The PDK used here is IHP SG13G2 with a modified .lib file: the timing, capacitance and power values were changed, while the .lef, .gds and wire RC files are unchanged. All results below are for the modified .lib, and differ from what the original PDK gives.

### src/rtl/power_sequencer.sv
// Parametrised N-stage power-rail sequencer: ordered ramp-up with settle/timeout,
// run-time rail supervision with latched fault, and reverse-order orderly shutdown.
module power_sequencer #(
  parameter int unsigned NUM_STAGES   = 4,
  parameter int unsigned SETTLE_DELAY = 4160000,
  parameter int unsigned GOOD_TIMEOUT = 8320000,
  parameter int unsigned ERROR_DELAY  = 8320000,
  parameter int unsigned OFF_DELAY    = 416000
) (
  input  logic                  i_clk,
  input  logic                  i_resetN,
  input  logic                  i_enable,
  input  logic                  i_clearFault,
  input  logic [NUM_STAGES-1:0] i_stageGood,
  output logic [NUM_STAGES-1:0] o_stageEnable,
  output logic                  o_allGood,
  output logic                  o_fault,
  output logic [2:0]            o_faultStage,
  output logic                  o_timeoutFault,
  output logic [2:0]            o_state
);

  localparam logic [2:0] IDLE      = 3'd0;
  localparam logic [2:0] RAMP_UP   = 3'd1;
  localparam logic [2:0] RUNNING   = 3'd2;
  localparam logic [2:0] RAMP_DOWN = 3'd3;
  localparam logic [2:0] FAULT     = 3'd4;

  localparam int unsigned MAX_AB    = (SETTLE_DELAY > GOOD_TIMEOUT) ? SETTLE_DELAY : GOOD_TIMEOUT;
  localparam int unsigned MAX_CD    = (ERROR_DELAY > OFF_DELAY) ? ERROR_DELAY : OFF_DELAY;
  localparam int unsigned MAX_DELAY = (MAX_AB > MAX_CD) ? MAX_AB : MAX_CD;
  localparam int unsigned TIMER_W   = $clog2(MAX_DELAY + 1);
  localparam int unsigned SETTLE_W  = $clog2(SETTLE_DELAY + 1);
  localparam int unsigned ERR_W     = $clog2(ERROR_DELAY + 1);

  localparam logic [TIMER_W-1:0]  TIMEOUT_LAST = TIMER_W'(GOOD_TIMEOUT - 1);
  localparam logic [TIMER_W-1:0]  OFF_LAST     = TIMER_W'(OFF_DELAY - 1);
  localparam logic [TIMER_W-1:0]  TIMER_MAX    = '1;
  localparam logic [SETTLE_W-1:0] SETTLE_LAST  = SETTLE_W'(SETTLE_DELAY - 1);
  localparam logic [ERR_W-1:0]    ERR_LAST     = ERR_W'(ERROR_DELAY - 1);
  localparam logic [2:0]          LAST_STAGE   = 3'(NUM_STAGES - 1);

  logic                  rstSync_p0, rstSync_p1, rstN;
  logic [NUM_STAGES-1:0] goodSync_p0, goodSync_p1;
  logic [2:0]            state, stateNext, k, kNext;
  logic [TIMER_W-1:0]    timer, timerNext;
  logic [SETTLE_W-1:0]   settleCnt, settleNext;
  logic [ERR_W-1:0]      badCnt [NUM_STAGES];
  logic [NUM_STAGES-1:0] badActive, maskNext;
  logic                  enablePrev, curGood, tripAny;
  logic [2:0]            tripIdx;
  logic                  faultNext, timeoutNext;
  logic [2:0]            faultStageNext;

  // Reset asserts asynchronously everywhere but releases on a clock edge
  always_ff @(posedge i_clk or negedge i_resetN) begin
    if (!i_resetN) begin
      rstSync_p0 <= 1'b0;
      rstSync_p1 <= 1'b0;
    end else begin
      rstSync_p0 <= 1'b1;
      rstSync_p1 <= rstSync_p0;
    end
  end
  assign rstN = rstSync_p1;

  always_ff @(posedge i_clk or negedge rstN) begin
    if (!rstN) begin
      goodSync_p0 <= '0;
      goodSync_p1 <= '0;
    end else begin
      goodSync_p0 <= i_stageGood;
      goodSync_p1 <= goodSync_p0;
    end
  end

  // Supervised stages: all of them while running, only those below k during ramp-up
  always_comb begin
    curGood   = 1'b0;
    badActive = '0;
    tripAny   = 1'b0;
    tripIdx   = 3'd0;
    for (int j = 0; j < int'(NUM_STAGES); j++) begin
      if (3'(j) == k) curGood = goodSync_p1[j];
      badActive[j] = (state == RUNNING) || ((state == RAMP_UP) && (3'(j) < k));
    end
    for (int j = int'(NUM_STAGES) - 1; j >= 0; j--) begin
      if (badActive[j] && !goodSync_p1[j] && (badCnt[j] == ERR_LAST)) begin
        tripAny = 1'b1;
        tripIdx = 3'(j);
      end
    end
  end

  always_ff @(posedge i_clk or negedge rstN) begin
    if (!rstN) begin
      for (int j = 0; j < int'(NUM_STAGES); j++) badCnt[j] <= '0;
    end else begin
      for (int j = 0; j < int'(NUM_STAGES); j++) begin
        if (badActive[j] && !goodSync_p1[j])
          badCnt[j] <= (badCnt[j] == ERR_LAST) ? badCnt[j] : badCnt[j] + 1'b1;
        else
          badCnt[j] <= '0;
      end
    end
  end

  always_comb begin
    stateNext      = state;
    kNext          = k;
    timerNext      = (timer == TIMER_MAX) ? timer : timer + 1'b1;
    settleNext     = settleCnt;
    faultNext      = o_fault;
    faultStageNext = o_faultStage;
    timeoutNext    = o_timeoutFault;
    case (state)
      IDLE: begin
        timerNext = '0;
        if (i_enable && !enablePrev) begin
          stateNext = RAMP_UP;
          kNext     = 3'd0;
        end
      end
      RAMP_UP: begin
        if (tripAny) begin
          stateNext      = FAULT;
          faultNext      = 1'b1;
          faultStageNext = tripIdx;
          timeoutNext    = 1'b0;
        end else if (!i_enable) begin
          stateNext = RAMP_DOWN;
        end else if (curGood) begin
          if (settleCnt == SETTLE_LAST) begin
            if (k == LAST_STAGE) stateNext = RUNNING;
            else                 kNext     = k + 3'd1;
          end else begin
            settleNext = settleCnt + 1'b1;
          end
        end else begin
          // A drop during settle restarts the wait; the timeout keeps running from stage enable
          settleNext = '0;
          if (timer >= TIMEOUT_LAST) begin
            stateNext      = FAULT;
            faultNext      = 1'b1;
            faultStageNext = k;
            timeoutNext    = 1'b1;
          end
        end
      end
      RUNNING: begin
        if (tripAny) begin
          stateNext      = FAULT;
          faultNext      = 1'b1;
          faultStageNext = tripIdx;
          timeoutNext    = 1'b0;
        end else if (!i_enable) begin
          stateNext = RAMP_DOWN;
        end
      end
      RAMP_DOWN: begin
        if (timer >= OFF_LAST) begin
          if (k == 3'd0) stateNext = IDLE;
          else           kNext     = k - 3'd1;
        end
      end
      FAULT: begin
        timerNext = '0;
        if (i_clearFault && !i_enable) begin
          stateNext      = IDLE;
          kNext          = 3'd0;
          faultNext      = 1'b0;
          faultStageNext = 3'd0;
          timeoutNext    = 1'b0;
        end
      end
      default: begin
        stateNext = IDLE;
        kNext     = 3'd0;
      end
    endcase
    if ((stateNext != state) || (kNext != k)) begin
      timerNext  = '0;
      settleNext = '0;
    end
  end

  // Enables are registered from the next state so the regulator pins never glitch
  always_comb begin
    maskNext = '0;
    for (int j = 0; j < int'(NUM_STAGES); j++)
      maskNext[j] = ((stateNext == RAMP_UP) || (stateNext == RUNNING) || (stateNext == RAMP_DOWN))
                    && (3'(j) <= kNext);
  end

  always_ff @(posedge i_clk or negedge rstN) begin
    if (!rstN) begin
      state          <= IDLE;
      k              <= 3'd0;
      timer          <= '0;
      settleCnt      <= '0;
      enablePrev     <= 1'b0;
      o_stageEnable  <= '0;
      o_allGood      <= 1'b0;
      o_fault        <= 1'b0;
      o_faultStage   <= 3'd0;
      o_timeoutFault <= 1'b0;
    end else begin
      state          <= stateNext;
      k              <= kNext;
      timer          <= timerNext;
      settleCnt      <= settleNext;
      enablePrev     <= i_enable;
      o_stageEnable  <= maskNext;
      o_allGood      <= (stateNext == RUNNING);
      o_fault        <= faultNext;
      o_faultStage   <= faultStageNext;
      o_timeoutFault <= timeoutNext;
    end
  end

  assign o_state = state;

endmodule
### config.mk
export PLATFORM = ihp-sg13g2
export DESIGN_NAME = power_sequencer
export DESIGN_NICKNAME = d
export VERILOG_FILES = /design/src/rtl/power_sequencer.sv
export SDC_FILE = /design/constraint.sdc
export NUM_CORES = 1
export LEC_CHECK = 0
export BUFFER_PORTS_ARGS = -buffer_cell sg13g2_buf_2
export CAP_MARGIN = 20
export CORE_ASPECT_RATIO = 1.2
export CORE_MARGIN = 24
export CORE_UTILIZATION = 40
export DETAILED_ROUTE_END_ITERATION = 8
export LIB_FILES = /design/modified/sg13g2_stdcell_typ_1p20V_25C.lib
export SETUP_SLACK_MARGIN = 0.2
export SLEW_MARGIN = 20
export SYNTH_ARGS = -nofsm -noshare
export SYNTH_HDL_FRONTEND = slang
export SYNTH_SLANG_ARGS = --single-unit
### constraint.sdc
create_clock -name i_clk -period 2.7 [get_ports i_clk]
set_clock_uncertainty 0.15 [all_clocks]
set_input_delay 0.27 -clock i_clk [delete_from_list [all_inputs] [get_ports i_clk]]
set_output_delay 0.27 -clock i_clk [all_outputs]
set_load 0.01 [all_outputs]
### ihp-sg13g2_excerpts/config.mk
# Some lines of ihp-sg13g2/config.mk
# A value set with ?= is a default, which the design's own settings replace.
export DONT_USE_CELLS += \
sg13g2_lgcp_1 \
sg13g2_sighold \
sg13g2_slgcp_1 \
sg13g2_dfrbp_2
export CORE_MARGIN ?= 17.5
export PLACE_DENSITY ?= 0.65
export MIN_ROUTING_LAYER    ?= Metal2
export MAX_ROUTING_LAYER    ?= Metal5
### ihp-sg13g2_excerpts/tech.lef
# Some lines of ihp-sg13g2/lef/sg13g2_tech.lef
LAYER Metal2
  TYPE ROUTING ;
  DIRECTION VERTICAL ;
  PITCH 0.48 ;
  WIDTH 0.20 ;
END Metal2
LAYER Metal3
  TYPE ROUTING ;
  DIRECTION HORIZONTAL ;
  PITCH 0.42 ;
  WIDTH 0.20 ;
END Metal3
LAYER Metal4
  TYPE ROUTING ;
  DIRECTION VERTICAL ;
  PITCH 0.48 ;
  WIDTH 0.20 ;
END Metal4
LAYER Metal5
  TYPE ROUTING ;
  DIRECTION HORIZONTAL ;
  PITCH 0.42 ;
  WIDTH 0.20 ;
END Metal5
# Some lines of ihp-sg13g2/lef/sg13g2_stdcell.lef
SITE CoreSite
  CLASS CORE ;
  SIZE 0.48 BY 3.78 ;
END CoreSite
### ihp-sg13g2_excerpts/setRC.tcl
# Some lines of ihp-sg13g2/setRC.tcl
# kohm/um and pF/um, for estimates until the routed wires are extracted.
set_layer_rc -layer Metal2 -resistance 2.53519E-03 -capacitance 1.69121E-04
set_layer_rc -layer Metal3 -resistance 1.54329E-03 -capacitance 1.82832E-04
set_layer_rc -layer Metal4 -resistance 6.31424E-04 -capacitance 1.66454E-04
set_layer_rc -layer Metal5 -resistance 6.84051E-04 -capacitance 8.57431E-05
set_wire_rc -signal -resistance 2.07259E-03 -capacitance 1.73072E-04
set_wire_rc -clock -resistance 2.48603E-03 -capacitance 1.44812E-04
### ihp-sg13g2_excerpts/modified/cells.lib
/* modified .lib (not the original values) */
/* An excerpt, not the whole library; the values are the modified ones that the flow read. It holds,
   for a selection of cell families, the type with the most total area after synthesis of run 1. It
   also covers part of the worst setup path after layout of run 1. Some of that path's arcs have
   their delay table, with only the index points near the path's slews and loads. The other tables
   are samples, cut to their first index points. Other cells, attributes and tables are omitted. */
/* /design/modified/sg13g2_stdcell_typ_1p20V_25C.lib (modified) */
library (sg13g2_stdcell_typ_1p20V_25C) {
  delay_model : table_lookup;
  capacitive_load_unit (1,pf);
  leakage_power_unit : "1pW";
  time_unit : "1ns";
  voltage_unit : "1V";
  nom_voltage : 1.2;
  power_lut_template (POWER_7x7ds1) {
    variable_1 : input_transition_time;
    variable_2 : total_output_net_capacitance;
  }
  lu_table_template (TIMING_DELAY_7x7ds1) {
    variable_1 : input_net_transition;
    variable_2 : total_output_net_capacitance;
  }
  power_lut_template (passive_POWER_7x1ds1) {
    variable_1 : input_transition_time;
  }
  cell (sg13g2_a21oi_1) {
    area : 9.072;
    cell_leakage_power : 212.927;
    pin (Y) {
      direction : "output";
      function : "!((A1*A2)+B1)";
      timing () {
        related_pin : "A1";
        timing_sense : negative_unate;
        timing_type : combinational;
        cell_rise (TIMING_DELAY_7x7ds1) {
          index_1 ("0.0186, 0.0966, 0.174, 0.3294");
          index_2 ("0.001, 0.0234");
          values ( \
            "0.0417501, 0.159046", \
            "0.0646565, 0.187934", \
            "0.0771956, 0.212222", \
            "0.0927745, 0.255055" \
          );
        }
      }
    }
    pin (A1) {
      direction : "input";
      capacitance : 0.00217002;
    }
    pin (A2) {
      direction : "input";
      capacitance : 0.00219563;
    }
    pin (B1) {
      direction : "input";
      capacitance : 0.00207237;
    }
  }
  cell (sg13g2_and4_1) {
    area : 14.5152;
    cell_leakage_power : 176.214;
    pin (X) {
      direction : "output";
      function : "(A*B*C*D)";
      timing () {
        related_pin : "C";
        timing_sense : positive_unate;
        timing_type : combinational;
        cell_fall (TIMING_DELAY_7x7ds1) {
          index_1 ("0.0966, 0.174");
          index_2 ("0.001, 0.0234");
          values ( \
            "0.0971973, 0.14886", \
            "0.120436, 0.173461" \
          );
        }
      }
    }
    pin (A) {
      direction : "input";
      capacitance : 0.00215649;
    }
    pin (B) {
      direction : "input";
      capacitance : 0.00227117;
    }
    pin (C) {
      direction : "input";
      capacitance : 0.00226698;
    }
    pin (D) {
      direction : "input";
      capacitance : 0.00227423;
    }
  }
  cell (sg13g2_buf_1) {
    area : 7.2576;
    cell_leakage_power : 167.682;
    pin (X) {
      direction : "output";
      function : "A";
      timing () {
        related_pin : "A";
        timing_sense : positive_unate;
        timing_type : combinational;
        cell_fall (TIMING_DELAY_7x7ds1) {
          index_1 ("0.0966, 0.174, 0.3294");
          index_2 ("0.001, 0.0234, 0.039, 0.0648");
          values ( \
            "0.0854813, 0.142136, 0.177085, 0.234525", \
            "0.105421, 0.163464, 0.198522, 0.256115", \
            "0.132725, 0.194589, 0.229552, 0.287209" \
          );
        }
      }
    }
    pin (A) {
      direction : "input";
      capacitance : 0.00194652;
    }
  }
  cell (sg13g2_dfrbpq_1) {
    area : 48.9888;
    cell_leakage_power : 944.455;
    pin (Q) {
      direction : "output";
      function : "IQ";
      timing () {
        related_pin : "CLK";
        timing_sense : non_unate;
        timing_type : rising_edge;
        cell_rise (TIMING_DELAY_7x7ds1) {
          index_1 ("0.0186, 0.0966");
          index_2 ("0.001, 0.0234, 0.039");
          values ( \
            "0.12036, 0.170598, 0.203951", \
            "0.14929, 0.199971, 0.233413" \
          );
        }
      }
    }
    pin (CLK) {
      direction : "input";
      capacitance : 0.00252041;
      internal_power () {
        rise_power (passive_POWER_7x1ds1) {
          index_1 ("0.0186, 0.0966");
          values ( \
            "0.0177853, 0.0171634" \
          );
        }
      }
    }
    pin (D) {
      direction : "input";
      capacitance : 0.00129185;
    }
    pin (RESET_B) {
      direction : "input";
      capacitance : 0.00462886;
    }
    ff (IQ,IQN) {
      clear : "RESET_B'";
      clocked_on : "CLK";
      next_state : "D";
    }
  }
  cell (sg13g2_inv_1) {
    area : 5.4432;
    cell_leakage_power : 83.1642;
    pin (Y) {
      direction : "output";
      function : "!(A)";
      timing () {
        related_pin : "A";
        timing_sense : negative_unate;
        timing_type : combinational;
        cell_rise (TIMING_DELAY_7x7ds1) {
          index_1 ("0.0186, 0.0966, 0.174");
          index_2 ("0.001, 0.0234");
          values ( \
            "0.0224155, 0.0925376", \
            "0.0434184, 0.138843", \
            "0.0539106, 0.175523" \
          );
        }
      }
    }
    pin (A) {
      direction : "input";
      capacitance : 0.00306817;
    }
  }
  cell (sg13g2_mux2_1) {
    area : 18.144;
    cell_leakage_power : 325.167;
    pin (X) {
      direction : "output";
      function : "(!S*A0)+(S*A1)";
      timing () {
        related_pin : "A0";
        timing_sense : positive_unate;
        timing_type : combinational;
        cell_rise (TIMING_DELAY_7x7ds1) {
          index_1 ("0.0186, 0.0966");
          index_2 ("0.001, 0.0234");
          values ( \
            "0.0466575, 0.0883638", \
            "0.0676308, 0.109534" \
          );
        }
      }
    }
    pin (A0) {
      direction : "input";
      capacitance : 0.00225225;
    }
    pin (A1) {
      direction : "input";
      capacitance : 0.00233653;
    }
    pin (S) {
      direction : "input";
      capacitance : 0.00409075;
    }
  }
  cell (sg13g2_nand2_1) {
    area : 7.2576;
    cell_leakage_power : 156.804;
    pin (Y) {
      direction : "output";
      function : "!(A*B)";
    }
    pin (A) {
      direction : "input";
      capacitance : 0.00265506;
    }
    pin (B) {
      direction : "input";
      capacitance : 0.00273987;
    }
  }
  cell (sg13g2_nand3_1) {
    area : 9.072;
    pin (Y) {
      direction : "output";
      function : "!(A*B*C)";
      timing () {
        related_pin : "A";
        timing_sense : negative_unate;
        timing_type : combinational;
        cell_fall (TIMING_DELAY_7x7ds1) {
          index_1 ("0.0186, 0.0966, 0.174");
          index_2 ("0.039, 0.0648, 0.108");
          values ( \
            "0.172183, 0.268955, 0.430991", \
            "0.195725, 0.292728, 0.454895", \
            "0.219098, 0.316282, 0.478496" \
          );
        }
      }
    }
    pin (A) {
      direction : "input";
      capacitance : 0.00264939;
    }
    pin (B) {
      direction : "input";
      capacitance : 0.00276873;
    }
    pin (C) {
      direction : "input";
      capacitance : 0.00274084;
    }
  }
  cell (sg13g2_nor2_1) {
    area : 7.2576;
    cell_leakage_power : 91.2159;
    pin (Y) {
      direction : "output";
      function : "!(A+B)";
      timing () {
        related_pin : "A";
        timing_sense : negative_unate;
        timing_type : combinational;
        cell_rise (TIMING_DELAY_7x7ds1) {
          index_1 ("0.0966, 0.174");
          index_2 ("0.001, 0.0234");
          values ( \
            "0.0649545, 0.202", \
            "0.0776833, 0.228884" \
          );
        }
      }
      internal_power () {
        related_pin : "B";
        rise_power (POWER_7x7ds1) {
          index_1 ("0.0186, 0.0966");
          index_2 ("0.001, 0.0234, 0.039");
          values ( \
            "0.00191086, 0.00226826, 0.00227041", \
            "0.0018395, 0.00205158, 0.00208197" \
          );
        }
      }
    }
    pin (A) {
      direction : "input";
      capacitance : 0.00285824;
    }
    pin (B) {
      direction : "input";
      capacitance : 0.00274392;
    }
  }
  cell (sg13g2_o21ai_1) {
    area : 9.072;
    cell_leakage_power : 178.562;
    pin (Y) {
      direction : "output";
      function : "!((A1+A2)*B1)";
      timing () {
        related_pin : "A1";
        timing_sense : negative_unate;
        timing_type : combinational;
        cell_rise (TIMING_DELAY_7x7ds1) {
          index_1 ("0.0186, 0.0966, 0.174");
          index_2 ("0.001, 0.0234, 0.039");
          values ( \
            "0.0481259, 0.161011, 0.238308", \
            "0.0686508, 0.184343, 0.261844", \
            "0.0819965, 0.204311, 0.282095" \
          );
        }
      }
    }
    pin (A1) {
      direction : "input";
      capacitance : 0.00296696;
    }
    pin (A2) {
      direction : "input";
      capacitance : 0.00293973;
    }
    pin (B1) {
      direction : "input";
      capacitance : 0.00282447;
    }
  }
  cell (sg13g2_or3_1) {
    area : 12.7008;
    cell_leakage_power : 145.088;
    pin (X) {
      direction : "output";
      function : "(A+B+C)";
      timing () {
        related_pin : "A";
        timing_sense : positive_unate;
        timing_type : combinational;
        cell_rise (TIMING_DELAY_7x7ds1) {
          index_1 ("0.0186, 0.0966, 0.174");
          index_2 ("0.001, 0.0234, 0.039");
          values ( \
            "0.0438984, 0.089894, 0.119617", \
            "0.0717006, 0.117964, 0.14766", \
            "0.0906025, 0.137609, 0.167279" \
          );
        }
      }
    }
    pin (A) {
      direction : "input";
      capacitance : 0.00264611;
    }
    pin (B) {
      direction : "input";
      capacitance : 0.00257818;
    }
    pin (C) {
      direction : "input";
      capacitance : 0.00245114;
    }
  }
  cell (sg13g2_tiehi) {
    area : 7.2576;
    cell_leakage_power : 110.906;
    pin (L_HI) {
      direction : "output";
      function : "1";
    }
  }
  cell (sg13g2_xor2_1) {
    area : 14.5152;
    cell_leakage_power : 234.718;
    pin (X) {
      direction : "output";
      function : "(A^B)";
      timing () {
        related_pin : "A";
        timing_sense : non_unate;
        timing_type : combinational;
        cell_rise (TIMING_DELAY_7x7ds1) {
          index_1 ("0.0186, 0.0966");
          index_2 ("0.001, 0.0234");
          values ( \
            "0.0393466, 0.127747", \
            "0.0585175, 0.149924" \
          );
        }
      }
      internal_power () {
        related_pin : "B";
        rise_power (POWER_7x7ds1) {
          index_1 ("0.0186, 0.0966");
          index_2 ("0.001, 0.0234");
          values ( \
            "0.010687, 0.0100573", \
            "0.00963897, 0.00955548" \
          );
        }
      }
    }
    pin (A) {
      direction : "input";
      capacitance : 0.0052282;
    }
    pin (B) {
      direction : "input";
      capacitance : 0.00467341;
    }
  }
}
# results with the modified .lib
== Word-level counts from Yosys, hierarchy flattened ==
Index checks and enable logic that the tools add are counted.
Storage, ports and cells
  bits in registers: 164
  input port bits: 8
  output and inout port bits: 13
  logic and storage cells: 173
Operators by class
  add/sub/neg operators: 8
  magnitude comparators: 9
  equality and inequality tests: 31
  multiplexer cells: 69
  reductions and logical operators: 38
Operators with widths (number)
  two-way mux 23 bit: 11
  two-way mux 22 bit: 6
  adder 23 x 1 -> 23 bit (second input constant): 5
  == test 23 bit (second input constant): 5
  two-way mux 3 bit: 30
  one-hot mux 3 bit (5 select lines): 2
  >= comparator 23 x 19 -> 1 bit (second input constant): 1
  >= comparator 23 bit (second input constant): 1
  adder 22 x 1 -> 22 bit (second input constant): 1
  == test 22 bit (second input constant): 1
  logical AND 1 bit: 17
  two-way mux 1 bit: 16
  == test 3 x 2 -> 1 bit (second input constant): 5
  inequality test 2 bit (second input constant): 6
  inequality test 3 x 2 -> 1 bit (second input constant): 3
  one-hot mux 3 bit (3 select lines): 1
  logical OR 1 bit: 7
  == test 2 x 3 -> 1 bit (first input constant): 2
  == test 3 x 1 -> 1 bit (second input constant): 2
  less-or-equal comparator 2 x 3 -> 1 bit (first input constant): 2
  logical NOT 1 bit: 6
  logical NOT 3 bit: 2
  less-than comparator 1 x 3 -> 1 bit (first input constant): 2
  less-than comparator 2 x 3 -> 1 bit (first input constant): 2
  other kinds (15): 19

== Logic depth before layout (Yosys ltp) ==
Gate-level depths: netlist of run 1.
  word-level depth: 15
  gate-level depth with buffers: 13
  mapped depth without buffers: 8

== Worst setup path before layout of run 1 ==
No wires, ideal clock.
  path kind: register -> register
  from: register state[0], in the netlist o_state[0]
  to: register timer[16]
  library setup time: 0.104 ns
  arrival time: 1.170 ns
  data required time: 2.446 ns
  slack: 1.277 ns
  stages on the path, launching flop included: 13
  buffers on the path: 4
  period minus slack after synthesis: 1.423 ns
  cells stage by stage: dfrbpq_1 > buf_8 > nor2b_1 > a21oi_1 > nor4_2 > nand2_1 > buf_4 > and4_1 > a22oi_1 > nand4_1 > buf_4 > buf_8 > a221oi_1
On the way
  cells in the longest elaborated chain, start to end: 14
RTL lines
  from (decl): RTL line 45  | logic [2:0] state, stateNext, k, kNext;
  from (signal assigned): RTL line 208  | state <= stateNext;
  == test 3 x 1 -> 1 bit: RTL line 85, 116
  logical AND 1 bit: RTL line 85  | badActive[j] = (state == RUNNING) || ((state == RAMP_UP) && (3'(j) < k));
  logical OR 1 bit: RTL line 85
  logical AND 1 bit (2 in a row): RTL line 88  | if (badActive[j] && !goodSync_p1[j] && (badCnt[j] == ERR_LAST)) begin
  two-way mux 1 bit (4 in a row): RTL line 88
  two-way mux 3 bit, on equally long branches: RTL line 151, 125
  one-hot mux 3 bit (5 select lines): RTL line 116  | case (state)
  inequality test 3 bit: RTL line 181  | if ((stateNext != state) || (kNext != k)) begin
  logical OR 1 bit: RTL line 181
  inequality test 3 x 2 -> 1 bit (no source line) / two-way mux 23 bit (equally long branches)
  to (signal assigned): RTL line 210  | timer <= timerNext;
  to (decl): RTL line 46  | logic [TIMER_W-1:0] timer, timerNext;
Several ways; a longest one is shown, not always the timed one.
A chain may end at the register's enable or synchronous reset.

== Worst setup path in the final report of run 1 ==
  from: register state[1], in the netlist o_state[1]
  to: register settleCnt[6]
On the way
  cells in the longest elaborated chain, start to end: 15
RTL lines
  == test 3 x 1 -> 1 bit: RTL line 85, 116
  logical AND 1 bit: RTL line 85
  logical OR 1 bit: RTL line 85
  logical AND 1 bit (2 in a row): RTL line 88
  two-way mux 1 bit (4 in a row): RTL line 88
  two-way mux 3 bit, on equally long branches: RTL line 151, 125
  one-hot mux 3 bit (5 select lines): RTL line 116
  inequality test 3 bit: RTL line 181
  logical OR 1 bit: RTL line 181
  inequality test 3 x 2 -> 1 bit (no source line) (tied with other cells)
  AND reduction 4 bit (no source line)
  to (signal assigned): RTL line 211  | settleCnt <= settleNext;
  to (decl): RTL line 47  | logic [SETTLE_W-1:0] settleCnt, settleNext;
Several ways; a longest one is shown, not always the timed one.

== Use of the excerpt's cells after synthesis of run 1 ==
Instances and area
  dfrbpq_1: number 164, area 8034.2 µm²
  nor2_1: number 158, area 1146.7 µm²
  xor2_1: number 54, area 783.8 µm²
  nand2_1: number 86, area 624.2 µm²
  nand3_1: number 50, area 453.6 µm²
  a21oi_1: number 47, area 426.4 µm²
  buf_1: number 55, area 399.2 µm²
  o21ai_1: number 38, area 344.7 µm²
  and4_1: number 16, area 232.2 µm²
  inv_1: number 24, area 130.6 µm²
  mux2_1: number 5, area 90.7 µm²
  or3_1: number 7, area 88.9 µm²
  tiehi: number 1, area 7.3 µm²
  other types (22): number 270, area 3194.5 µm²
  total: number 975, area 15957.0 µm²

== Cell delays on the worst setup path of the routed design of run 1 ==
With extracted wires. A load is pins plus wire; the timer also models wire resistance, so a delay can differ from the table's value at that load.
Start of the path
  path kind: register -> register
  clock arrival at the launching flip-flop: 0.3492 ns
Arc by arc
  dfrbpq_1: pins CLK -> Q, transitions rise -> rise, input wire delay 0.0000 ns, input transition 0.0255 ns, load 0.0167 pF, cell delay 0.1580 ns
  buf_1: pins A -> X, transitions rise -> rise, input wire delay 0.0002 ns, input transition 0.0583 ns, load 0.0302 pF, cell delay 0.1514 ns
  nor2b_1: pins B_N -> Y, transitions rise -> rise, input wire delay 0.0004 ns, input transition 0.1289 ns, load 0.0113 pF, cell delay 0.1730 ns
  nand2_1: pins B -> Y, transitions rise -> fall, input wire delay 0.0001 ns, input transition 0.1137 ns, load 0.0251 pF, cell delay 0.1127 ns
  a21oi_1: pins A1 -> Y, transitions fall -> rise, input wire delay 0.0004 ns, input transition 0.0994 ns, load 0.0133 pF, cell delay 0.1328 ns
  a22oi_1: pins B1 -> Y, transitions rise -> fall, input wire delay 0.0001 ns, input transition 0.1192 ns, load 0.0198 pF, cell delay 0.1434 ns
  and4_1: pins C -> X, transitions fall -> fall, input wire delay 0.0004 ns, input transition 0.1354 ns, load 0.0078 pF, cell delay 0.1248 ns
  a22oi_1: pins B2 -> Y, transitions fall -> rise, input wire delay 0.0001 ns, input transition 0.0333 ns, load 0.0073 pF, cell delay 0.0818 ns
  nand3_1: pins A -> Y, transitions rise -> fall, input wire delay 0.0001 ns, input transition 0.0887 ns, load 0.0401 pF, cell delay 0.1968 ns
  buf_1: pins A -> X, transitions fall -> fall, input wire delay 0.0009 ns, input transition 0.2155 ns, load 0.0345 pF, cell delay 0.1962 ns
  buf_1: pins A -> X, transitions fall -> fall, input wire delay 0.0006 ns, input transition 0.1137 ns, load 0.0361 pF, cell delay 0.1747 ns
  nor2_1: pins A -> Y, transitions fall -> rise, input wire delay 0.0010 ns, input transition 0.1178 ns, load 0.0024 pF, cell delay 0.0775 ns
At the end point
  arrival time: 2.0761 ns
  data required time: 2.8044 ns
  slack: 0.7283 ns

# results with the modified .lib
==> flow_metrics.tcl, run 1 <==
set metrics [dict create \
    coreArea_sq_um 39200 \
    drc 0 \
    htreeDepth 5 \
    post-route-period-util_pct 73.0 \
    routed_wirelength_mm 24.3 \
    place_congestion 0.451 \
    synth_cells 975 \
    viasPerCell 6.32 \
    regArea_sq_um 8030 \
    r2r_start "o_state[1]" \
    whs_ns -0.000642 \
    synth_top_area_share_pct 50.3 \
    die_h_microns 267 \
    rsz0062_at_grt "no" \
    drt-metal2-wl_mm 13.7 \
    synthTopCellsByArea "dfrbpq_1, nor2_1, xor2_1, nand2_1, xnor2_1" \
    holdPathEnd "rstN" \
    ctsResizeCount 0 \
    instances_no_fill 1032 \
    die_width_microns 230 \
    dieArea_sq_um 61500 \
    firstDrtPassIters 4 \
    critPathKind "reg2reg" \
    grt_util_all_layers_pct 5.43 \
    root_buffer "buf_8" \
    syn-cell-area_sq_um 16000 \
    layout_commonest_cell "dfrbpq_1" \
    fp-row-count 57 \
    violations "hold timing, fanout limit" \
    ys_warn_count 1 \
    fillers 2300 \
    p_leak_nw 2710 \
    syn_area_per_cell_sq_um 16.4 \
    cts_tree "built" \
    crit_fanout 8 \
    taps 0 \
    io_buffers 20 \
    grt_max_degree 17 \
    clock_latency_ns 0.35 \
    regToRegSetupSlack_ns 0.73 \
    finalSetupTns_ns 0 \
    arrival_ns 2.08 \
    synthesis.nets 983 \
    ant_nets 0 \
    grt_pass1_vias 6816 \
    dp.final_hpwl_mm 18.2 \
    max_freq_mhz 507 \
    area_growth_pct 9.15 \
    slew_headroom_pct 88.6 \
    wl_metal3_mm 10.0 \
    start_util_pct 40.7 \
    via_count 6521 \
    drive_gt1_share_pct 8.14 \
    critPathLaunchType "register" \
    final_cell_mix "dfrbpq_1, nor2_1, nand2_1" \
    cp.required_ns 2.80 \
    multi_input_area_sq_um 6970 \
    antenna_found_initial 0 \
    cts_buffer_depth 3 \
    slew_violations 0 \
    cts_buffers 49 \
    synth_top_cell_by_area "dfrbpq_1" \
    drv_fanout 1 \
    hold_class "reg2reg" \
    n_antenna_cell 0 \
    reg2reg_depth 11 \
    cts.clk_slew.worst_paths_ns 0.03 \
    outcome "complete, but fails checks" \
    vdd_drop_max_mv 15.6 \
    min_period_ns 1.97 \
    setup_viol 0 \
    pin_count 21 \
    min_path_cells 0 \
    gr-total-overflow 0 \
    worst_slew_pin_slew_ns 0.286 \
    end_kind "register" \
    synth-seq-area-share_pct 50.3 \
    drtIter0Drc 301 \
    placed_cells 971 \
    yosys_most_used_dff "dfrbpq_1" \
    p_per_area_nw_per_um2 501 \
    design_area_sq_um 17400 \
    maxCapViolations 0 \
    wl_metal4_microns 519 \
    clock_sinks 164 \
    grt_pass1_wl_mm 40.9 \
    r2r_end "settleCnt[6]" \
    layout.nets 1038 \
    ys_ff_latch 164 \
    placed_cell_area_sq_um 15700 \
    synthDistinctLibCells 35 \
    wl_per_cell_microns 23.5 \
    min_from "rstSync_p0" \
    hold_viol 1 \
]
per-stage QoR:
| stage | util [%] | setup WS (ns) | power (W) |
|---|---|---|---|
| final | 44.4 | 0.728 | 0.00873 |
| after global routing | 44.4 | 0.531 | 0.00896 |
| after CTS | 44.4 | 0.722 | 0.00877 |
| after detailed placement | 40.2 | 0.749 | 0.00620 |
| after global placement | 40.2 | 0.827 | 0.00619 |
| after floorplan | - | 0.415 | 0.00618 |
cell type report:
| type | instances | area share, % |
|---|---|---|
| multi-input cells | 704 | 40.0 |
| inverters | 24 | 0.750 |
| clock buffers | 53 | 8.84 |
| repair buffers | 86 | 4.21 |
| tie cells | 1 | 0.0417 |
| flip-flops and latches | 164 | 46.1 |
cell families after synthesis:
logic type,Yosys count,synth area share [%]
flip-flops,164,50.3
multiplexers,6,0.807
AO/OA/AOI/OAI,122,7.60
buffers and inverters,106,5.91
XOR/XNOR,92,8.37
other,1,0.0455
AND/OR/NAND/NOR,484,26.9
worst max path at each step:
stage | from | to | slack, ns | cells past startpoint
finish | o_state[1] | settleCnt[6] | 0.73 | 11
global route | o_state[1] | settleCnt[8] | 0.53 | 11
CTS | o_state[1] | settleCnt[4] | 0.72 | 11
detailed placement | o_state[1] | settleCnt[4] | 0.75 | 11
global placement | o_state[1] | settleCnt[6] | 0.83 | 11
floorplan | rstN | badCnt[0] | 0.42 | 0
critical path, stage by stage (launching register included):
cell	delay, ns
dfrbpq_1	0.16
buf_1	0.15
nor2b_1	0.17
nand2_1	0.11
a21oi_1	0.13
a22oi_1	0.14
and4_1	0.12
a22oi_1	0.08
nand3_1	0.20
buf_1	0.20
buf_1	0.17
nor2_1	0.08
routing by layer:
layer	global-route usage [%]	vias up	share of wire (%)
Metal1	-	3521	-
Metal5	0	-	0
Metal4	0	0	2.1
Metal2	13.9	2908	56
Metal3	8.29	92	41
state kept, by name, indices dropped and copies added, names as in the netlist:
name / cells
badCnt: 92
enablePrev: 1
goodSync_p0: 4
goodSync_p1: 4
k: 3
o_allGood: 1
o_fault: 1
o_faultStage: 3
o_stageEnable: 4
o_state: 3
o_timeoutFault: 1
rstN: 1
rstSync_p0: 1
settleCnt: 22
timer: 23
power breakdown:
part | switching, W | internal [W] | total [W]
Sequential | 0.0000387 | 0.00543 | 0.00547
Combinational | 0.000464 | 0.000227 | 0.000692
Clock | 0.000713 | 0.00185 | 0.00257
what timing repair did:
item	CTS	global route
hold endpoints to repair	9	0
hold buffers	8	0
endpoints found under the setup margin	0	0
setup buffers	0	0
cell usage after synthesis, types with 11 or more instances:
library cell	count
nand4_1	36
and4_1	16
a21o_1	16
xnor2_1	38
o21ai_1	38
nor3_1	34
xor2_1	54
buf_1	55
nor2_1	158
nor2b_1	27
a21oi_1	47
buf_2	11
and2_1	21
inv_1	24
and3_1	11
nand3_1	50
a22oi_1	18
nand2_1	86
dfrbpq_1	164
Power figures use the tool's default switching activity.
==> run 2, diff against run 1 <==
- clock period: 2.7 -> 1.8 ns (I/O delays scaled with it)
# results with the modified .lib
==> run 2 against run 1 <==
The flow finishes with violations (fanout limit). Via count up 4.9%. Largest power group unchanged. Critical path depth down 2. Hold slack better by 0.00072 ns. Sequential cell count unchanged. Global-route usage up 0.13 points. Wire length up 5.3%. Utilization up 1.1 points. Sequential share of layout area down 1.0 points. Register-to-register slack worse by 0.46 ns. Sequential power up 50%.
==> flow_metrics.tcl, run 2 (same netlist as run 1, synthesis figures left out) <==
set metrics [dict create \
    start_util_pct 40.7 \
    drive_gt1_share_pct 11.6 \
    rsz0062_at_grt "no" \
    fillers 2311 \
    root_buffer "buf_8" \
    grt_pass1_vias 6860 \
    top_register "badCnt" \
    critPathKind "reg2reg" \
    slew_violations 0 \
    htreeDepth 5 \
    wl_per_cell_microns 23.9 \
    viasPerCell 6.40 \
    finalSetupTns_ns 0 \
    grt_use_metal3_pct 8.57 \
    place_congestion 0.454 \
    io_buffers 20 \
    cp.required_ns 1.91 \
    min_period_ns 1.54 \
    pin_count 21 \
    grt_use_metal4_pct 0 \
    grt_pass1_wl_mm 41.5 \
    hold_viol 0 \
    taps 0 \
    cts.clk_slew.worst_paths_ns 0.03 \
    largest_reg_flops 92 \
    worst_slew_pin_slew_ns 0.302 \
    n_antenna_cell 0 \
    reg2reg_depth 9 \
    maxCapViolations 0 \
    die_h_microns 267 \
    cts_tree "built" \
    setup_viol 0 \
    min_path_cells 0 \
    max_freq_mhz 651 \
    cts_buffer_depth 3 \
    busiest_layer "Metal2" \
    clock_latency_ns 0.35 \
    critPathLaunchType "register" \
    layout.nets 1075 \
    grt_use_metal2_pct 14.2 \
    fp-row-count 57 \
    regToRegSetupSlack_ns 0.26 \
    final_cell_mix "nor2_1, dfrbpq_1, nand2_1" \
    outcome "complete, but fails checks" \
    dieArea_sq_um 61500 \
    grt_max_degree 17 \
    vdd_drop_max_mv 12.6 \
    gr-total-overflow 0 \
    post-route-period-util_pct 85.4 \
    via_count 6842 \
    routed_wirelength_mm 25.5 \
    slew_headroom_pct 87.9 \
    layout_commonest_cell "nor2_1" \
    multi_input_area_sq_um 7050 \
    placed_cells 985 \
    drv_fanout 1 \
    drc 0 \
    violations "fanout limit" \
    end_kind "register" \
    die_width_microns 230 \
    coreArea_sq_um 39200 \
    p_leak_nw 2650 \
    instances_no_fill 1069 \
    crit_fanout 5 \
    grt_util_all_layers_pct 5.56 \
    area_growth_pct 11.8 \
    p_per_area_nw_per_um2 749 \
    regArea_sq_um 8050 \
    reg_top3 "badCnt x92, timer x23, settleCnt x22" \
    firstDrtPassIters 5 \
    hold_class "reg2reg" \
    cts_buffers 49 \
    dp.final_hpwl_mm 18.5 \
    antenna_found_initial 0 \
    arrival_ns 1.65 \
    ant_nets 0 \
    drtIter0Drc 349 \
    clock_sinks 164 \
]
## run 2: cell types whose count changed in the layout (fill, tap and decap cells not counted), sizes merged
cell	change
dlygate4sd3	-1
buf	+38
## run 2: critical path, stage by stage (launching register included)
cell	delay, ns
dfrbpq_1	0.16
and4_1	0.15
buf_1	0.12
nand4_1	0.16
nor3_2	0.19
and4_1	0.19
nand2_1	0.09
nor3_1	0.13
xnor2_1	0.08
nor2_1	0.03
## run 2: power by group
part	switching (W)	total, W	internal (W)
logic	0.000721	0.00127	0.000551
registers	0.0000689	0.00823	0.00816
clock network	0.00109	0.00387	0.00278
total	0.00188	0.0134	0.0115
## run 2: area by class of cell
class	instances	area share, %
Sequential cell	164	45.1
Clock buffer	53	8.63
Inverter	24	0.742
Tie cell	1	0.0407
Timing Repair Buffer	123	5.96
Multi-Input combinational cell	704	39.5
## run 2: routing by layer
layer | vias up | wire length [microns]
Metal5 | - | 0
Metal4 | 0 | 699
Metal3 | 114 | 10600
Metal2 | 3119 | 14200
Metal1 | 3609 | -
## run 2: final timing paths
check | end | startpoint
max | badCnt[89] | badCnt[70]
min | goodSync_p1[1] | goodSync_p0[1]
max reg2reg | badCnt[89] | badCnt[70]
min reg2reg | goodSync_p1[1] | goodSync_p0[1]
max in group asynchronous | badCnt[49] | rstN
min in group asynchronous | badCnt[22] | rstN
## run 2: what timing repair did
action | 4_1_cts | 5_1_grt
pin swaps | 3 | 19
setup buffers | 4 | 20
hold buffers | 7 | 0
setup endpoints to repair | 41 | 48
endpoints found under the hold margin | 10 | 0
gates resized for setup | 3 | 32
## run 2: metrics by stage
step	hold slack [ns]	utilization (%)	setup WS [ns]	total power [W]	instance area, sq um
floorplan	-0.00986	-	0.377	0.00924	16000
global placement	-0.00815	40.5	0.0689	0.00931	15900
detailed placement	-0.00710	40.5	0.0490	0.00932	15900
CTS	0.000748	44.8	0.189	0.0132	17600
global route	0.00497	45.5	0.169	0.0137	17800
finish	0.0000741	45.5	0.264	0.0134	17800
==> run 3, diff against run 2 <==
--- a/config.mk
+++ b/config.mk
@@ -9,5 +9,4 @@
 export CAP_MARGIN = 20
 export CORE_ASPECT_RATIO = 1.2
-export CORE_MARGIN = 24
 export CORE_UTILIZATION = 40
 export DETAILED_ROUTE_END_ITERATION = 8
==> constraint.sdc (replaced) <==
create_clock -name i_clk -period 1.8 [get_ports i_clk]
set_clock_uncertainty 0.15 [all_clocks]
set_input_delay 0.09 -clock i_clk [delete_from_list [all_inputs] [get_ports i_clk]]
set_output_delay 0.09 -clock i_clk [all_outputs]
set_load 0.01 [all_outputs]
# results with the modified .lib
==> run 3 against run 2 <==
The run still ends with fanout limit unresolved. Clock-buffer cell count down 1. Wire length down 1.1%. Die area down 10%. Hold slack better by 0.0084 ns. Register-to-register slack about the same. First-iteration DRC count up 8.9%. Utilization up 0.30 points. Critical path depth up 1. Power up 0.62%. Sequential share of layout area down 0.28 points. Critical endpoint is now timer[20]. Critical path type unchanged.
==> flow_metrics.tcl, run 3 (same netlist as run 1, synthesis figures left out) <==
set metrics [dict create \
    grt_pass1_vias 6759 \
    grt_util_all_layers_pct 6.07 \
    layout_commonest_cell "dfrbpq_1" \
    max_freq_mhz 649 \
    ant_nets 0 \
    crit_fanout 8 \
    violations "fanout limit" \
    vdd_drop_max_mv 9.18 \
    min_period_ns 1.54 \
    gr-total-overflow 0 \
    drv_fanout 1 \
    place_congestion 0.462 \
    final_cell_mix "dfrbpq_1, nor2_1, buf_1" \
    taps 0 \
    reg_top3 "badCnt x92, timer x23, settleCnt x22" \
    slew_violations 0 \
    io_buffers 20 \
    fp-row-count 57 \
    layout.nets 1087 \
    cts_tree "built" \
    cts_buffer_depth 3 \
    via_count 6835 \
    grt_max_degree 17 \
    antenna_found_initial 0 \
    finalSetupTns_ns 0 \
    root_buffer "buf_8" \
    drive_gt1_share_pct 11.2 \
    largest_reg_flops 92 \
    firstDrtPassIters 4 \
    critPathKind "reg2reg" \
    end_kind "register" \
    start_util_pct 40.7 \
    maxCapViolations 0 \
    post-route-period-util_pct 85.5 \
    arrival_ns 1.65 \
    critPathLaunchType "register" \
    outcome "complete, but fails checks" \
    p_leak_nw 2650 \
    dieArea_sq_um 55200 \
    cp.required_ns 1.91 \
    setup_viol 0 \
    routed_wirelength_mm 25.3 \
    whs_ns 0.00847 \
    htreeDepth 5 \
    fillers 2292 \
    die_width_microns 217 \
    slew_headroom_pct 88.2 \
    die_h_microns 254 \
    clock_latency_ns 0.36 \
    dp.final_hpwl_mm 18.1 \
    clock_sinks 164 \
    cts_buffers 49 \
    top_register "badCnt" \
    wl_per_cell_microns 23.4 \
    n_antenna_cell 0 \
    area_growth_pct 12.6 \
    drc 0 \
    worst_slew_pin_slew_ns 0.297 \
    cts.clk_slew.worst_paths_ns 0.03 \
    p_per_area_nw_per_um2 749 \
    grt_pass1_wl_mm 40.8 \
    hold_viol 0 \
    drtIter0Drc 380 \
    coreArea_sq_um 39200 \
    hold_class "reg2reg" \
    viasPerCell 6.32 \
    rsz0062_at_grt "yes" \
    pin_count 21 \
]
-- run 3: cell count changes in the layout (fill, tap and decap cells not counted), moves of 3 or more --
cell and delta:
buf_1 +10, buf_2 -7, buf_4 +5, nor2_1 -4, nor2_2 +4, dlygate4sd3_1 +3
-- run 3: cell type report --
type	instances	area [sq um]	area share (%)
Multi-Input combinational cell	704	7030	39.1
Clock buffer	52	1530	8.52
Timing Repair Buffer	135	1200	6.70
Tie cell	1	7.26	0.0404
Sequential cell	164	8050	44.8
Clock inverter	1	5.44	0.0303
Inverter	24	132	0.737
-- run 3: worst paths after layout --
kind	from	endpoint	slack (ns)	cells after the start
max	badCnt[0]	timer[20]	0.26	10
min	goodSync_p0[0]	goodSync_p1[0]	0.008	0
max reg2reg	badCnt[0]	timer[20]	0.26	10
min reg2reg	goodSync_p0[0]	goodSync_p1[0]	0.008	0
max in group asynchronous	rstN	o_allGood	0.75	3
min in group asynchronous	i_resetN	rstN	0.10	2
-- run 3: metal layers --
| metal | GRT usage [%] | vias up | wire [microns] | share of wire [%] |
|---|---|---|---|---|
| Metal1 | - | 3636 | - | - |
| Metal2 | 15.9 | 3066 | 14000 | 56 |
| Metal3 | 9.16 | 133 | 10500 | 42 |
| Metal4 | 0 | 0 | 730 | 2.9 |
| Metal5 | 0 | - | 0 | 0 |
-- run 3: where the power goes --
part,switching (W),total [W],internal [W]
Sequential,0.0000645,0.00821,0.00815
Clock,0.00111,0.00388,0.00277
Combinational,0.000753,0.00136,0.000602
-- run 3: worst max-delay path: stages, from the launching register on --
cell and delay [ns]:
dfrbpq_2 0.15, nand4_1 0.10, or3_1 0.13, nor4_2 0.21
a22oi_1 0.13, and4_1 0.11, a22oi_1 0.09, nand4_1 0.10
buf_8 0.11, buf_4 0.08, nor3_1 0.09
-- run 3: metrics by stage --
step / cells / utilization, % / power, W / worst slack (ns) / instance area (sq um)
after floorplan: 975 / - / 0.00924 / 0.377 / 16000
after global placement: 985 / 40.5 / 0.00933 / 0.136 / 15900
after detailed placement: 985 / 40.5 / 0.00934 / 0.0566 / 15900
after CTS: 1053 / 45.0 / 0.0133 / 0.219 / 17600
after global routing: 1081 / 45.8 / 0.0138 / 0.156 / 18000
final: 1081 / 45.8 / 0.0135 / 0.260 / 18000
-- run 3: what timing repair did --
action	in CTS	in global routing
setup buffers	5	28
endpoints found under the setup margin	41	45
pin swaps	3	20
hold buffers	10	0
endpoints found under the hold margin	19	0
gates resized for setup	5	35
